==> src/rtl/cpu_control_fsm.sv <==
// cpu_control_fsm: multi-cycle control unit (fetch/decode/execute/writeback) for the 16-bit CPU.
// Define CTRL_HALT_ON_ILLEGAL_EN to halt on illegal encodings instead of executing them as NOPs.
module cpu_control_fsm #(
    parameter int MEM_LATENCY = 1
) (
    input  logic       clk,
    input  logic       reset,
    input  logic [3:0] OpCode,
    input  logic [3:0] Rdest,
    input  logic [3:0] ImmHi_OpExt,
    input  logic [4:0] psr,
    output logic       instr_en,
    output logic       pc_en,
    output logic [1:0] pc_sel,
    output logic       mem_addr_sel,
    output logic       mem_wr_en,
    output logic       reg_wr_en,
    output logic [1:0] reg_wr_sel,
    output logic       alu_b_sel,
    output logic       imm_zext,
    output logic [3:0] alu_op,
    output logic       psr_en,
    output logic       halted
);
    typedef enum logic [2:0] {FETCH, WAIT, DECODE, EXEC, LOAD_WB, HALT} state_t;
`ifdef CTRL_HALT_ON_ILLEGAL_EN
    localparam bit HALT_EN = 1'b1;
`else
    localparam bit HALT_EN = 1'b0;
`endif
    state_t state, next_state;
    logic wb_wait;
    logic is_load, illegal, cond_true;
    logic [7:0] cond_base;

    function automatic logic flag_op(input logic [3:0] c);
        return c inside {4'b0101, 4'b0110, 4'b0111, 4'b1001, 4'b1011};
    endfunction

    always_ff @(posedge clk) begin
        if (reset) begin
            state   <= FETCH;
            wb_wait <= 1'b0;
        end else begin
            state   <= next_state;
            wb_wait <= (MEM_LATENCY == 2) && state == EXEC && is_load;
        end
    end

    // psr = {C, L, F, Z, N}; odd condition codes are the complement of the even one below them
    always_comb begin
        cond_base = {1'b1, ~psr[0] & ~psr[1], ~psr[3] & ~psr[1], psr[2], psr[0], psr[3], psr[4], psr[1]};
        cond_true = cond_base[Rdest[3:1]] ^ Rdest[0];
        is_load   = OpCode == 4'b0100 && ImmHi_OpExt == 4'b0000;
        illegal   = OpCode inside {4'b1010, 4'b1110}
                 || (OpCode == 4'b0000 && !(ImmHi_OpExt inside {4'b0001, 4'b0010, 4'b0011, 4'b0101,
                                                                 4'b0110, 4'b0111, 4'b1001, 4'b1011, 4'b1101}))
                 || (OpCode == 4'b0100 && ImmHi_OpExt[1:0] != 2'b00)
                 || (OpCode == 4'b1000 && ImmHi_OpExt[3:1] != 3'b000 && ImmHi_OpExt != 4'b0100);
    end

    always_comb begin
        next_state = FETCH;
        case (state)
            FETCH:   next_state = MEM_LATENCY == 2 ? WAIT : DECODE;
            WAIT:    next_state = DECODE;
            DECODE:  next_state = EXEC;
            EXEC:    next_state = is_load ? LOAD_WB : (illegal && HALT_EN) ? HALT : FETCH;
            LOAD_WB: next_state = wb_wait ? LOAD_WB : FETCH;
            HALT:    next_state = HALT;
            default: next_state = FETCH;
        endcase
    end

    // Enables are gated by reset so an interrupted instruction never commits a write
    always_comb begin
        instr_en     = 1'b0;
        pc_en        = 1'b0;
        pc_sel       = 2'b00;
        mem_addr_sel = 1'b0;
        mem_wr_en    = 1'b0;
        reg_wr_en    = 1'b0;
        reg_wr_sel   = 2'b00;
        alu_b_sel    = 1'b0;
        imm_zext     = 1'b0;
        alu_op       = 4'b0000;
        psr_en       = 1'b0;
        if (!reset) begin
            case (state)
                DECODE: instr_en = 1'b1;
                EXEC: begin
                    if (illegal) begin
                        pc_en = !HALT_EN;
                    end else begin
                        case (OpCode)
                            4'b0000: begin
                                alu_op    = ImmHi_OpExt;
                                reg_wr_en = ImmHi_OpExt != 4'b1011;
                                psr_en    = flag_op(ImmHi_OpExt);
                                pc_en     = 1'b1;
                            end
                            4'b1000: begin
                                alu_op    = 4'b1000;
                                alu_b_sel = ImmHi_OpExt[3:1] == 3'b000;
                                reg_wr_en = 1'b1;
                                pc_en     = 1'b1;
                            end
                            4'b0100: begin
                                mem_addr_sel = !ImmHi_OpExt[3];
                                mem_wr_en    = ImmHi_OpExt == 4'b0100;
                                pc_en        = !is_load;
                                reg_wr_en    = ImmHi_OpExt == 4'b1000;
                                reg_wr_sel   = {ImmHi_OpExt == 4'b1000, 1'b0};
                                pc_sel       = {ImmHi_OpExt == 4'b1000 || (ImmHi_OpExt == 4'b1100 && cond_true), 1'b0};
                            end
                            4'b1100: begin
                                pc_en  = 1'b1;
                                pc_sel = {1'b0, cond_true};
                            end
                            default: begin
                                alu_op    = OpCode;
                                alu_b_sel = 1'b1;
                                imm_zext  = OpCode inside {4'b0001, 4'b0010, 4'b0011, 4'b1111};
                                reg_wr_en = OpCode != 4'b1011;
                                psr_en    = flag_op(OpCode);
                                pc_en     = 1'b1;
                            end
                        endcase
                    end
                end
                LOAD_WB: begin
                    mem_addr_sel = 1'b1;
                    if (!wb_wait) begin
                        reg_wr_sel = 2'b01;
                        reg_wr_en  = 1'b1;
                        pc_en      = 1'b1;
                    end
                end
                default: ;
            endcase
        end
    end

`ifdef CTRL_HALT_ON_ILLEGAL_EN
    assign halted = state == HALT;
`else
    assign halted = 1'b0;
`endif
endmodule

==> config.mk <==
export PLATFORM = asap7
export DESIGN_NAME = cpu_control_fsm
export DESIGN_NICKNAME = d
export VERILOG_FILES = /design/src/rtl/cpu_control_fsm.sv
export SDC_FILE = /design/constraint.sdc
export NUM_CORES = 1
export LEC_CHECK = 0
export ABC_CLOCK_PERIOD_IN_PS = 730
export BUFFER_PORTS_ARGS = -buffer_cell BUFx2_ASAP7_75t_R
export CORE_MARGIN = 1
export CORE_UTILIZATION = 36
export CORNER = TC
export DETAILED_ROUTE_END_ITERATION = 16
export PLACE_DENSITY = 0.64
export SYNTH_ARGS = -nofsm -noshare
export SYNTH_HDL_FRONTEND = slang
export SYNTH_SLANG_ARGS = --single-unit
==> constraint.sdc <==
# times in ps, capacitances in fF
create_clock -name clk -period 730 [get_ports clk]
set_input_delay 146 -clock clk [delete_from_list [all_inputs] [get_ports clk]]
set_output_delay 146 -clock clk [all_outputs]
set_load 5 [all_outputs]
Word level (Yosys, flattened, before mapping) --
Cells that the tools add are included.
Cells by class: order comparisons 1, eq/ne operators 34, bitwise operators 6, reductions and logical operators 29, multiplexer cells 46
Operator list (number):
- $eq 4x4->1 const B | 12
- $eq 4x3->1 const B | 8
- $mux 1 | 25
- $eq 4x2->1 const B | 4
- $mux 2 | 6
- $mux 4 | 3
- $pmux 3 s4 | 1
- $pmux 4 s3 | 1
- $pmux 1 s2 | 5
- $reduce_bool 5->1 | 2
- $reduce_bool 9->1 | 1
- $eq 4x1->1 const B | 2
- $logic_not 4->1 | 2
- $ne 4x4->1 const B | 2
- $pmux 2 s2 | 2
- $eq 3x2->1 const B | 2
- $eq 3x3->1 const B | 2
- $logic_and 1x1->1 | 6
- $logic_not 3->1 | 2
- $reduce_or 3->1 | 2
- $logic_or 1x1->1 | 4
- $lt 3x4->1 const B | 1
- $ne 4x3->1 const B | 1
- $pmux 1 s4 | 1
- other kinds (12) | 19
Word-level totals: register bits after elaboration 3, word-level logic and storage cells 117

Logic depth before layout (Yosys ltp) --
Gate-level depths: netlist (run 1).
depth after elaboration 11, mapped depth 6

Least setup slack after synthesis (run 1) --
OpenSTA, ideal clock, no wires.
kind in2out, start point in OpCode[1], end point out pc_sel[0], arrival time 338.5 ps, data required time 584.0 ps, setup slack 245.5 ps, cell stages on the path 6, buffers on the path 1, path through BUFx6f > OR2x2 > OR4x1 > NAND3x1 > AOI211x1 > OA211x2
Between the ends: word-level cells in the longest chain between the ends 8
Ends and longest elaborated chain:
- start: declaration | RTL line 8 | input logic [3:0] OpCode,
- $eq 4x4->1 or $logic_not 4->1 (tied branches) | RTL line 55, 56
- $reduce_bool 2->1 or $logic_and 1x1->1 (tied branches) | RTL line 55, 56
- $logic_or 1x1->1 | RTL line 56 | || (OpCode == 4'b0000 && !(ImmHi_OpExt inside {4'b0001, 4'b0010, 4'b0011, 4'b0101,
- $logic_or 1x1->1 | RTL line 58 | || (OpCode == 4'b0100 && ImmHi_OpExt[1:0] != 2'b00)
- $logic_or 1x1->1 | RTL line 59 | || (OpCode == 4'b1000 && ImmHi_OpExt[3:1] != 3'b000 && ImmHi_OpExt != 4'b0100);
- $mux 2 * | RTL line 92 | if (illegal) begin
- $mux 2 * | RTL line 89 | case (state)
- $mux 2 * | RTL line 88 | if (!reset) begin
- end: declaration | RTL line 14 | output logic [1:0] pc_sel,
Mark *: on every way between the ends. The rest lies on a longest branch, timed or not.

Worst setup path in the final report (run 1) --
start point in OpCode[0], end point out pc_sel[0]
The elaborated chain is that of the path after synthesis.

==> results of run 1 <==
## through the flow
| step | util [%] | setup slack [ps] | area [µm²] | cells | total power [mW] |
|---|---|---|---|---|---|
| 2_1_floorplan | - | 245 | 10.6 | 105 | 0.0149 |
| 3_3_place_gp | 48.2 | 206 | 13.3 | 168 | 0.0171 |
| 3_5_place_dp | 48.2 | 201 | 13.3 | 168 | 0.0171 |
| 4_1_cts | 49.2 | 200 | 13.6 | 172 | 0.0250 |
| 5_1_grt | 49.2 | 191 | 13.6 | 172 | 0.0260 |
| 6_report | 49.2 | 201 | 13.6 | 172 | 0.0250 |
## worst reg2reg max path, delay by kind of cell (launching register included)
| kind | cells | stage delay (ps) |
|---|---|---|
| AND/OR/NAND/NOR | 1 | 28 |
| buffers and inverters | 1 | 25 |
| AO/OA/AOI/OAI | 1 | 21 |
| flip-flops | 1 | 66 |
## power by group through the flow
stage               Clock, mW  Sequential (mW)  Combinational, mW
floorplan                   0          0.00551            0.00940
global placement            0          0.00555             0.0115
detailed placement          0          0.00555             0.0116
CTS                   0.00799          0.00545             0.0116
global route          0.00846          0.00547             0.0121
finish                0.00793          0.00545             0.0116
## kinds of logic (layout without fill, tap and decap cells)
family | after synthesis | after routing | share of synthesized area [%]
and+or+nand+nor | 47 | 47 | 42.2
AOI/OAI and AO/OA | 31 | 31 | 34.3
buffers and inverters | 22 | 51 | 13.3
DFF | 3 | 3 | 8.25
other | 1 | 1 | 0.413
xor gates and xnor gates | 1 | 1 | 1.51
## per-layer routing
layer	up-vias	wire length, µm	GRT usage (%)	share of wire, %
M5	0	12	2.22	5.0
M4	17	22	1.96	9.1
M7	-	0	0	0
M1	433	-	-	-
M3	67	112	9.78	46
M2	556	94	12.2	39
M6	0	0	0	0
## cell type report
type                    count  area (µm²)  area share, %
flip-flops and latches      3       0.875           6.42
well taps                  38        1.11           8.13
multi-input cells          79        8.27           60.6
tie cells                   1      0.0437          0.321
clock buffers               4       0.292           2.14
repair buffers             34        2.48           18.2
inverters                  13       0.569           4.17
## cell usage in the layout, fill, tap and decap left out, types with 2 or more instances in the layout
| cell type | synthesis | routed |
|---|---|---|
| AND2x2 | 7 | 7 |
| AND3x1 | 8 | 8 |
| AND3x2 | 2 | 2 |
| AND4x1 | 5 | 5 |
| AND5x1 | 2 | 2 |
| AO21x1 | 11 | 11 |
| AOI211x1 | 3 | 3 |
| BUFx2 | 4 | 38 |
| DFFHQNx1 | 3 | 3 |
| INVx1 | 13 | 13 |
| NAND2x1 | 6 | 6 |
| NOR2x1 | 4 | 4 |
| OA211x2 | 5 | 5 |
| OA21x2 | 6 | 6 |
| OA31x2 | 2 | 2 |
| OR2x2 | 2 | 2 |
| OR3x1 | 5 | 5 |
| OR4x1 | 3 | 3 |
## path summary, 6_finish.rpt
check             slack (ps)      start         to
hold / removal            68   state[0]   state[2]
setup / recovery         201  OpCode[0]  pc_sel[0]
setup reg to reg         577   state[1]   state[0]
hold reg to reg           68   state[0]   state[2]
==> impl_metrics.env, run 1 <==
export IMPL_pwr_share_comb_pct=46.4
export IMPL_whs_path_depth=1
export IMPL_gr_usage_all_layers_pct=5.34
export IMPL_num_fill_cells=192
export IMPL_cp_max_fo=8
export IMPL_wirelength_um=242
export IMPL_yosysMostFrequentCell="INVx1"
export IMPL_synth_common_cells="INVx1, AO21x1, AND3x1"
export IMPL_die_w_um=7.43
export IMPL_core_um2=27.7
export IMPL_grt_pass1_vias=1006
export IMPL_cts_htree_levels=1
export IMPL_antenna_cells=0
export IMPL_clk_latency_ps=34
export IMPL_cts_clk_slew_worst_paths_ps=9
export IMPL_drtAntennaViolNets=0
export IMPL_cts_hold_buf=0
export IMPL_worst_slew_pin_slew_ps=74.7
export IMPL_drc=0
export IMPL_rr_worst_depth=3
export IMPL_synth_ff_type="DFFHQNx1"
export IMPL_portBuffers=34
export IMPL_grt_setup_unrepaired="false"
export IMPL_top_regs="state (3)"
export IMPL_synth_distinct_cells=29
export IMPL_num_rows=19
export IMPL_hold_ws_ps=67.9
export IMPL_num_vias=1073
export IMPL_dp_hpwl_um=205
export IMPL_power_internal_mw=0.0157
export IMPL_status="completed"
export IMPL_cp_data_arrival_time_ps=383
export IMPL_critPathCaptureType="output port"
export IMPL_p_sw_mw=0.00923
export IMPL_cp_depth=7
export IMPL_yosysSeqAreaShare_pct=8.25
export IMPL_startpoint_type="primary input"
export IMPL_cp_slowest_cell="OA211x2"
export IMPL_setup_viol_count_final=0
export IMPL_yosys_warnings=1
export IMPL_drv_cap=0
export IMPL_critPathKind="primary input to output port"
export IMPL_finalClockSkew_ps=1.05
export IMPL_seqPwrFrac_pct=21.9
export IMPL_grt_pass1_wl_um=410
export IMPL_initial_core_util_pct=38.3
export IMPL_p_leak_nw=11.8
export IMPL_avgSynthCellArea_um2=0.101
export IMPL_max_slew_margin_pct=76.6
export IMPL_crit_family="simple AND/OR/NAND/NOR gates"
export IMPL_grt_overflow_total=0
export IMPL_fmax_mhz=1890
export IMPL_cts_repair_resized=0
export IMPL_slew_viol_final=0
export IMPL_fin_crit_ps=529
export IMPL_hold_viol_final=0
export IMPL_drtIter0Drc=34
export IMPL_finalCritPeriodShare_pct=72.5
export IMPL_netlist_area_um2=10.6
export IMPL_synthArstFlopShare_pct=0
export IMPL_tns_ps=0
export IMPL_p_clk_share_pct=31.8
export IMPL_yosys_top_cells_area="AO21x1, DFFHQNx1, AND3x1, AND2x2, OA21x2"
export IMPL_slowest_delay_ps=57
export IMPL_top_level_ports=36
export IMPL_viasPerCell=6.24
export IMPL_syn_nets=124
export IMPL_first_pass_iters=2
export IMPL_cts_buffers=3
export IMPL_max_clock_path_buffers=2
export IMPL_dieArea_um2=55.1
export IMPL_cts_root_buf="BUFx2"
export IMPL_cts_setup_buffers=0
export IMPL_largest_register="state"
export IMPL_clkSinkCount=3
export IMPL_dieHeight_um=7.43
export IMPL_tritoncts="built"
export IMPL_routedWlPerCell_um=1.41
export IMPL_syn_to_final_growth_pct=28.6
export IMPL_synth_seq_cells=3
export IMPL_globalplace_congestion=0.471
export IMPL_yosys_area_top_type="AO21x1"
export IMPL_vdd_ir_drop_max_uv=677
export IMPL_crit_buf_inv=2
export IMPL_worstPathCellList="BUFx2 -> OR2x2 -> OR4x1 -> NAND3x1 -> AOI211x1 -> OA211x2 -> BUFx2"
export IMPL_largest_reg_flops=3
export IMPL_power_density_nw_per_um2=1830
export IMPL_hp_class="flip-flop to flip-flop"
export IMPL_syn_inst=105
export IMPL_crit_top_cell="BUFx2"
export IMPL_worstPathRequired_ps=584
export IMPL_netlist_area_leader_share_pct=9.08
export IMPL_grt_max_degree=12
export IMPL_swShare_pct=37.0
export IMPL_fin_nets=154
export IMPL_drive_gt1_share_pct=47.8
Note: power is estimated with default switching activity, not from simulation.
==> run 2: changes to the inputs <==
--- a/config.mk
+++ b/config.mk
@@ -5,13 +5,14 @@
 export SDC_FILE = /design/constraint.sdc
 export NUM_CORES = 1
 export LEC_CHECK = 0
-export ABC_CLOCK_PERIOD_IN_PS = 730
+export ABC_AREA = 1
+export ABC_CLOCK_PERIOD_IN_PS = 470
 export BUFFER_PORTS_ARGS = -buffer_cell BUFx2_ASAP7_75t_R
 export CORE_MARGIN = 1
 export CORE_UTILIZATION = 36
 export CORNER = TC
 export DETAILED_ROUTE_END_ITERATION = 16
-export PLACE_DENSITY = 0.64
+export PLACE_DENSITY = 0.63
 export SYNTH_ARGS = -nofsm -noshare
 export SYNTH_HDL_FRONTEND = slang
 export SYNTH_SLANG_ARGS = --single-unit
==> constraint.sdc (replaced) <==
# times in ps, capacitances in fF
create_clock -name clk -period 470 [get_ports clk]
set_input_delay 94 -clock clk [delete_from_list [all_inputs] [get_ports clk]]
set_output_delay 94 -clock clk [all_outputs]
set_load 5 [all_outputs]
==> impl_metrics.env, run 2 <==
export IMPL_critPathCaptureType="output port"
export IMPL_cts_hold_buf=0
export IMPL_power_density_nw_per_um2=2590
export IMPL_synth_common_cells="INVx1, NOR2x1, NAND2x1"
export IMPL_cts_htree_levels=1
export IMPL_dp_cells=202
export IMPL_grt_pass1_wl_um=452
export IMPL_setup_viol_count_final=0
export IMPL_clkSinkCount=3
export IMPL_tritoncts="built"
export IMPL_gr_usage_all_layers_pct=5.05
export IMPL_syn_inst=131
export IMPL_r2r_slack_ps=310
export IMPL_cts_repair_resized=0
export IMPL_netlist_area_um2=13.5
export IMPL_yosysSeqAreaShare_pct=6.47
export IMPL_largest_reg_flops=3
export IMPL_drtAntennaViolNets=0
export IMPL_avgSynthCellArea_um2=0.103
export IMPL_hold_viol_final=0
export IMPL_clk_latency_ps=34
export IMPL_multiInputGateArea_um2=10.5
export IMPL_grt_overflow_total=0
export IMPL_cts_setup_buffers=0
export IMPL_grt_setup_unrepaired="false"
export IMPL_cp_startpoint="OpCode[0]"
export IMPL_final_cell_mix="BUFx2, INVx1, NOR2x1, NAND2x1, AO21x1"
export IMPL_portBuffers=34
export IMPL_core_um2=36.2
export IMPL_slowest_delay_ps=35
export IMPL_max_slew_margin_pct=77.6
export IMPL_routedWlPerCell_um=1.29
export IMPL_synth_seq_cells=3
export IMPL_hold_ws_ps=82.6
export IMPL_vdd_ir_drop_max_uv=666
export IMPL_antenna_cells=0
export IMPL_yosys_warnings=1
export IMPL_hp_class="flip-flop to flip-flop"
export IMPL_dp_hpwl_um=238
export IMPL_final_cells=206
export IMPL_r2r_end="state[2]"
export IMPL_first_pass_iters=3
export IMPL_cp_max_fo=11
export IMPL_netlist_area_leader_share_pct=11.6
export IMPL_dieHeight_um=8.13
export IMPL_synth_ff_type="DFFHQNx1"
export IMPL_cts_root_buf="BUFx2"
export IMPL_yosys_top_cells_area="NOR2x1, NAND2x1, OAI21x1, DFFHQNx1, INVx1"
export IMPL_power_mw=0.0431
export IMPL_syn_nets=150
export IMPL_rr_worst_depth=3
export IMPL_critPathKind="primary input to output port"
export IMPL_setup_ws_ps=58.5
export IMPL_drive_gt1_share_pct=42.0
export IMPL_cp_data_arrival_time_ps=318
export IMPL_tns_ps=0
export IMPL_wirelength_um=265
export IMPL_num_rows=22
export IMPL_fin_crit_ps=412
export IMPL_worst_slew_pin_slew_ps=71.8
export IMPL_slew_viol_final=0
export IMPL_worstPathRequired_ps=376
export IMPL_drtIter0Drc=17
export IMPL_drv_cap=0
export IMPL_cts_buffers=3
export IMPL_regArea_um2=0.875
export IMPL_pre_cts_slack_ps=58.5
export IMPL_largest_register="state"
export IMPL_num_vias=1110
export IMPL_finalClockSkew_ps=1.57
export IMPL_die_w_um=8.13
export IMPL_yosys_area_top_type="NOR2x1"
export IMPL_synth_distinct_cells=30
export IMPL_r2r_start="state[1]"
export IMPL_fin_nets=182
export IMPL_max_clock_path_buffers=2
export IMPL_p_leak_nw=13.9
export IMPL_num_fill_cells=221
export IMPL_status="completed"
export IMPL_yosysMostFrequentCell="INVx1"
export IMPL_synthArstFlopShare_pct=0
export IMPL_top_level_ports=36
export IMPL_startpoint_type="primary input"
export IMPL_finalCritPeriodShare_pct=87.6
export IMPL_cts_clk_slew_worst_paths_ps=9
export IMPL_grt_max_degree=12
export IMPL_fmax_mhz=2430
export IMPL_endpoint="mem_wr_en"
export IMPL_final_common_cell="BUFx2"
export IMPL_initial_core_util_pct=37.3
export IMPL_worstPathCellList="BUFx2 -> NOR2x2 -> INVx4 -> AO21x1 -> OAI21x1 -> NOR2x2 -> NAND2x1 -> NOR2x1 -> BUFx2"
export IMPL_drc=0
export IMPL_cp_slowest_cell="NOR2x2"
export IMPL_dieArea_um2=66.1
export IMPL_syn_to_final_growth_pct=23.1
export IMPL_grt_pass1_vias=1208
export IMPL_top_regs="state (3)"
export IMPL_globalplace_congestion=0.484
export IMPL_viasPerCell=5.39
run 2: changes by cell type in the layout (fill, tap and decap cells not counted), moves of 4 or more:
| cell | delta |
|---|---|
| NOR2x1 | +14 |
| OAI21x1 | +8 |
| INVx1 | +7 |
| NAND2x1 | +6 |
| NOR2x2 | +6 |
| AOI21x1 | +5 |
| OR3x1 | -4 |
run 2: per-stage QoR:
stage               cell area, µm²  util (%)
floorplan                     13.5         -
global route                  16.7      45.9
global placement              16.4      45.1
detailed placement            16.4      45.1
CTS                           16.7      45.9
finish                        16.7      45.9
run 2: worst min path at each step:
stage | from | endpoint | depth (start not counted)
6_report | state[1] | state[0] | 1
3_3_place_gp | state[1] | state[0] | 1
2_1_floorplan | state[1] | state[0] | 1
4_1_cts | state[1] | state[0] | 1
5_1_grt | state[1] | state[0] | 1
3_5_place_dp | state[1] | state[0] | 1
run 2: logic make-up (layout without fill, tap and decap cells):
family | Yosys count | after routing | share of synthesized area (%)
other cells | 1 | 1 | 0.323
simple gates | 65 | 65 | 53.4
buf+inv | 31 | 62 | 15.3
flops | 3 | 3 | 6.47
compound gates | 31 | 31 | 24.5
run 2: area by class of cell:
cell class / count / share of cell area (%)
tap: 44 / 7.71
inverter: 24 / 6.83
clock buffer: 4 / 1.75
sequential: 3 / 5.25
tie: 1 / 0.263
multi-input combinational: 96 / 63.3
timing repair buffer: 34 / 14.9
run 2: metal layers:
metal / global-route usage, % / routed length (µm) / share of wire [%] / vias to the layer above
M5: 3.34 / 26 / 9.8 / 0
M4: 1.56 / 17 / 6.4 / 28
M2: 9.76 / 94 / 35 / 556
M1: - / - / - / 478
M7: 0 / 0 / 0 / -
M6: 0 / 0 / 0 / 0
M3: 10.1 / 126 / 48 / 48
run 2: power breakdown:
part,total (mW),switching [mW],internal [mW]
logic,0.0223,0.0141,0.00819
clock network,0.0123,0.00386,0.00847
registers,0.00845,0.000523,0.00792
total,0.0431,0.0185,0.0246
run 2: worst max-delay path: cells and delay by family:
kind	cells	cell delay (ps)
simple gates	4	106
compound gates	2	47
buf+inv	3	67
==> run 3: changes to the inputs <==
--- a/config.mk
+++ b/config.mk
@@ -5,14 +5,13 @@
 export SDC_FILE = /design/constraint.sdc
 export NUM_CORES = 1
 export LEC_CHECK = 0
-export ABC_AREA = 1
 export ABC_CLOCK_PERIOD_IN_PS = 470
 export BUFFER_PORTS_ARGS = -buffer_cell BUFx2_ASAP7_75t_R
 export CORE_MARGIN = 1
 export CORE_UTILIZATION = 36
 export CORNER = TC
 export DETAILED_ROUTE_END_ITERATION = 16
-export PLACE_DENSITY = 0.63
+export PLACE_DENSITY = 0.66
 export SYNTH_ARGS = -nofsm -noshare
 export SYNTH_HDL_FRONTEND = slang
 export SYNTH_SLANG_ARGS = --single-unit
==> impl_metrics.env, run 3 (synthesis results as in run 1) <==
export IMPL_p_clk_share_pct=32.1
export IMPL_top_regs="state (3)"
export IMPL_vdd_ir_drop_max_uv=1670
export IMPL_initial_core_util_pct=38.3
export IMPL_finalCritPeriodShare_pct=91.4
export IMPL_critPathKind="primary input to output port"
export IMPL_dp_cells=168
export IMPL_critPathCaptureType="output port"
export IMPL_grt_pass1_vias=986
export IMPL_tritoncts="built"
export IMPL_startpoint_type="primary input"
export IMPL_hp_class="flip-flop to flip-flop"
export IMPL_first_pass_iters=3
export IMPL_cts_setup_buffers=0
export IMPL_setup_viol_count_final=0
export IMPL_cp_max_fo=8
export IMPL_drv_cap=0
export IMPL_cp_slowest_cell="OA211x2"
export IMPL_worst_slew_pin_slew_ps=80.1
export IMPL_grt_setup_unrepaired="false"
export IMPL_viasPerCell=6.08
export IMPL_crit_top_cell="BUFx2"
export IMPL_clkSinkCount=3
export IMPL_drc=0
export IMPL_fmax_mhz=2330
export IMPL_crit_buf_inv=2
export IMPL_die_w_um=7.43
export IMPL_status="completed"
export IMPL_cts_buffers=3
export IMPL_grt_pass1_wl_um=407
export IMPL_hold_viol_final=0
export IMPL_final_area_um2=13.6
export IMPL_worstPathCellList="BUFx2 -> OR2x2 -> OR4x1 -> NAND3x1 -> AOI211x1 -> OA211x2 -> BUFx2"
export IMPL_portBuffers=34
export IMPL_crit_family="simple AND/OR/NAND/NOR gates"
export IMPL_routedWlPerCell_um=1.38
export IMPL_grt_max_degree=12
export IMPL_wirelength_um=238
export IMPL_placed_area_um2=13.3
export IMPL_dieArea_um2=55.1
export IMPL_slew_viol_final=0
export IMPL_largest_register="state"
export IMPL_tns_ps=0
export IMPL_cts_repair_resized=0
export IMPL_max_clock_path_buffers=2
export IMPL_grt_overflow_total=0
export IMPL_clk_latency_ps=35
export IMPL_wl_m2_um=93
export IMPL_pwr_share_comb_pct=46.1
export IMPL_cts_hold_buf=0
export IMPL_wl_m3_um=105
export IMPL_p_sw_mw=0.0145
export IMPL_cts_root_buf="BUFx2"
export IMPL_antenna_cells=0
export IMPL_num_vias=1046
export IMPL_power_internal_mw=0.0244
export IMPL_swShare_pct=37.3
export IMPL_drive_gt1_share_pct=47.8
export IMPL_slowest_delay_ps=59
export IMPL_multiInputGateArea_um2=8.27
export IMPL_core_um2=27.7
export IMPL_dieHeight_um=7.43
export IMPL_final_common_cell="BUFx2"
export IMPL_fin_nets=154
export IMPL_largest_reg_flops=3
export IMPL_cp_data_arrival_time_ps=336
export IMPL_power_density_nw_per_um2=2850
export IMPL_drtIter0Drc=32
export IMPL_gr_usage_all_layers_pct=5.34
export IMPL_worstPathRequired_ps=376
export IMPL_regArea_um2=0.875
export IMPL_top_level_ports=36
export IMPL_fin_crit_ps=430
export IMPL_finalClockSkew_ps=1.32
export IMPL_seqPwrFrac_pct=21.8
export IMPL_p_leak_nw=11.8
export IMPL_cts_clk_slew_worst_paths_ps=9
export IMPL_num_rows=19
export IMPL_final_cells=172
export IMPL_syn_to_final_growth_pct=28.6
export IMPL_num_fill_cells=170
export IMPL_final_cell_mix="BUFx2, INVx1, AO21x1, AND3x1, AND2x2"
export IMPL_cts_htree_levels=1
export IMPL_dp_hpwl_um=197
export IMPL_globalplace_congestion=0.481
export IMPL_drtAntennaViolNets=0
export IMPL_max_slew_margin_pct=75.0
export IMPL_dr_wl_m4_um=27
## run 3: cell count changes in the layout (fill, tap and decap cells not counted), moves of 4 or more
cell     before  now
NAND2x1      12    6
AOI21x1       6    1
INVx1        20   13
OR3x1         1    5
NOR2x2        6    0
OAI21x1       8    0
NOR2x1       18    4
## run 3: worst paths after layout
| path | startpoint | to | slack (ps) | depth (start not counted) |
|---|---|---|---|---|
| max | OpCode[0] | pc_sel[0] | 40 | 7 |
| max reg2reg | state[1] | state[0] | 317 | 3 |
| min reg2reg | state[0] | state[2] | 69 | 1 |
| min | state[0] | state[2] | 69 | 1 |
## run 3: worst register-to-register path, stage by stage, from the launching register on
cell and delay (ps):
DFFHQNx1 66, INVx1 26, AND3x1 28, OA21x2 21
## run 3: area by class of cell
class                      instances  share of cell area [%]
tie                                1                   0.321
multi-input combinational         79                    60.6
inverter                          13                    4.17
sequential                         3                    6.42
clock buffer                       4                    2.14
timing repair buffer              34                    18.2
tap                               38                    8.13
## run 3: through the flow
step | setup slack (ps) | util (%) | hold slack [ps] | power (mW)
6_report | 40.4 | 49.2 | 68.7 | 0.0389
5_1_grt | 30.7 | 49.2 | 72.1 | 0.0405
4_1_cts | 41.6 | 49.2 | 67.6 | 0.0389
3_5_place_dp | 42.0 | 48.2 | 68.0 | 0.0265
3_3_place_gp | 45.8 | 48.2 | 67.7 | 0.0264
2_1_floorplan | 89.5 | - | 62.7 | 0.0231
## run 3: power by group through the flow
stage / Sequential (mW) / Clock (mW) / Combinational, mW
finish: 0.00848 / 0.0125 / 0.0179
global route: 0.00853 / 0.0132 / 0.0188
CTS: 0.00847 / 0.0124 / 0.0179
detailed placement: 0.00863 / 0 / 0.0179
global placement: 0.00862 / 0 / 0.0178
floorplan: 0.00855 / 0 / 0.0146
## run 3: per-layer routing
| metal | part of all wire, % | track usage (%) |
|---|---|---|
| M4 | 11 | 2.54 |
| M5 | 5.5 | 2.07 |
| M3 | 44 | 9.40 |
| M7 | 0 | 0 |
| M6 | 0 | 0 |
| M2 | 39 | 12.3 |
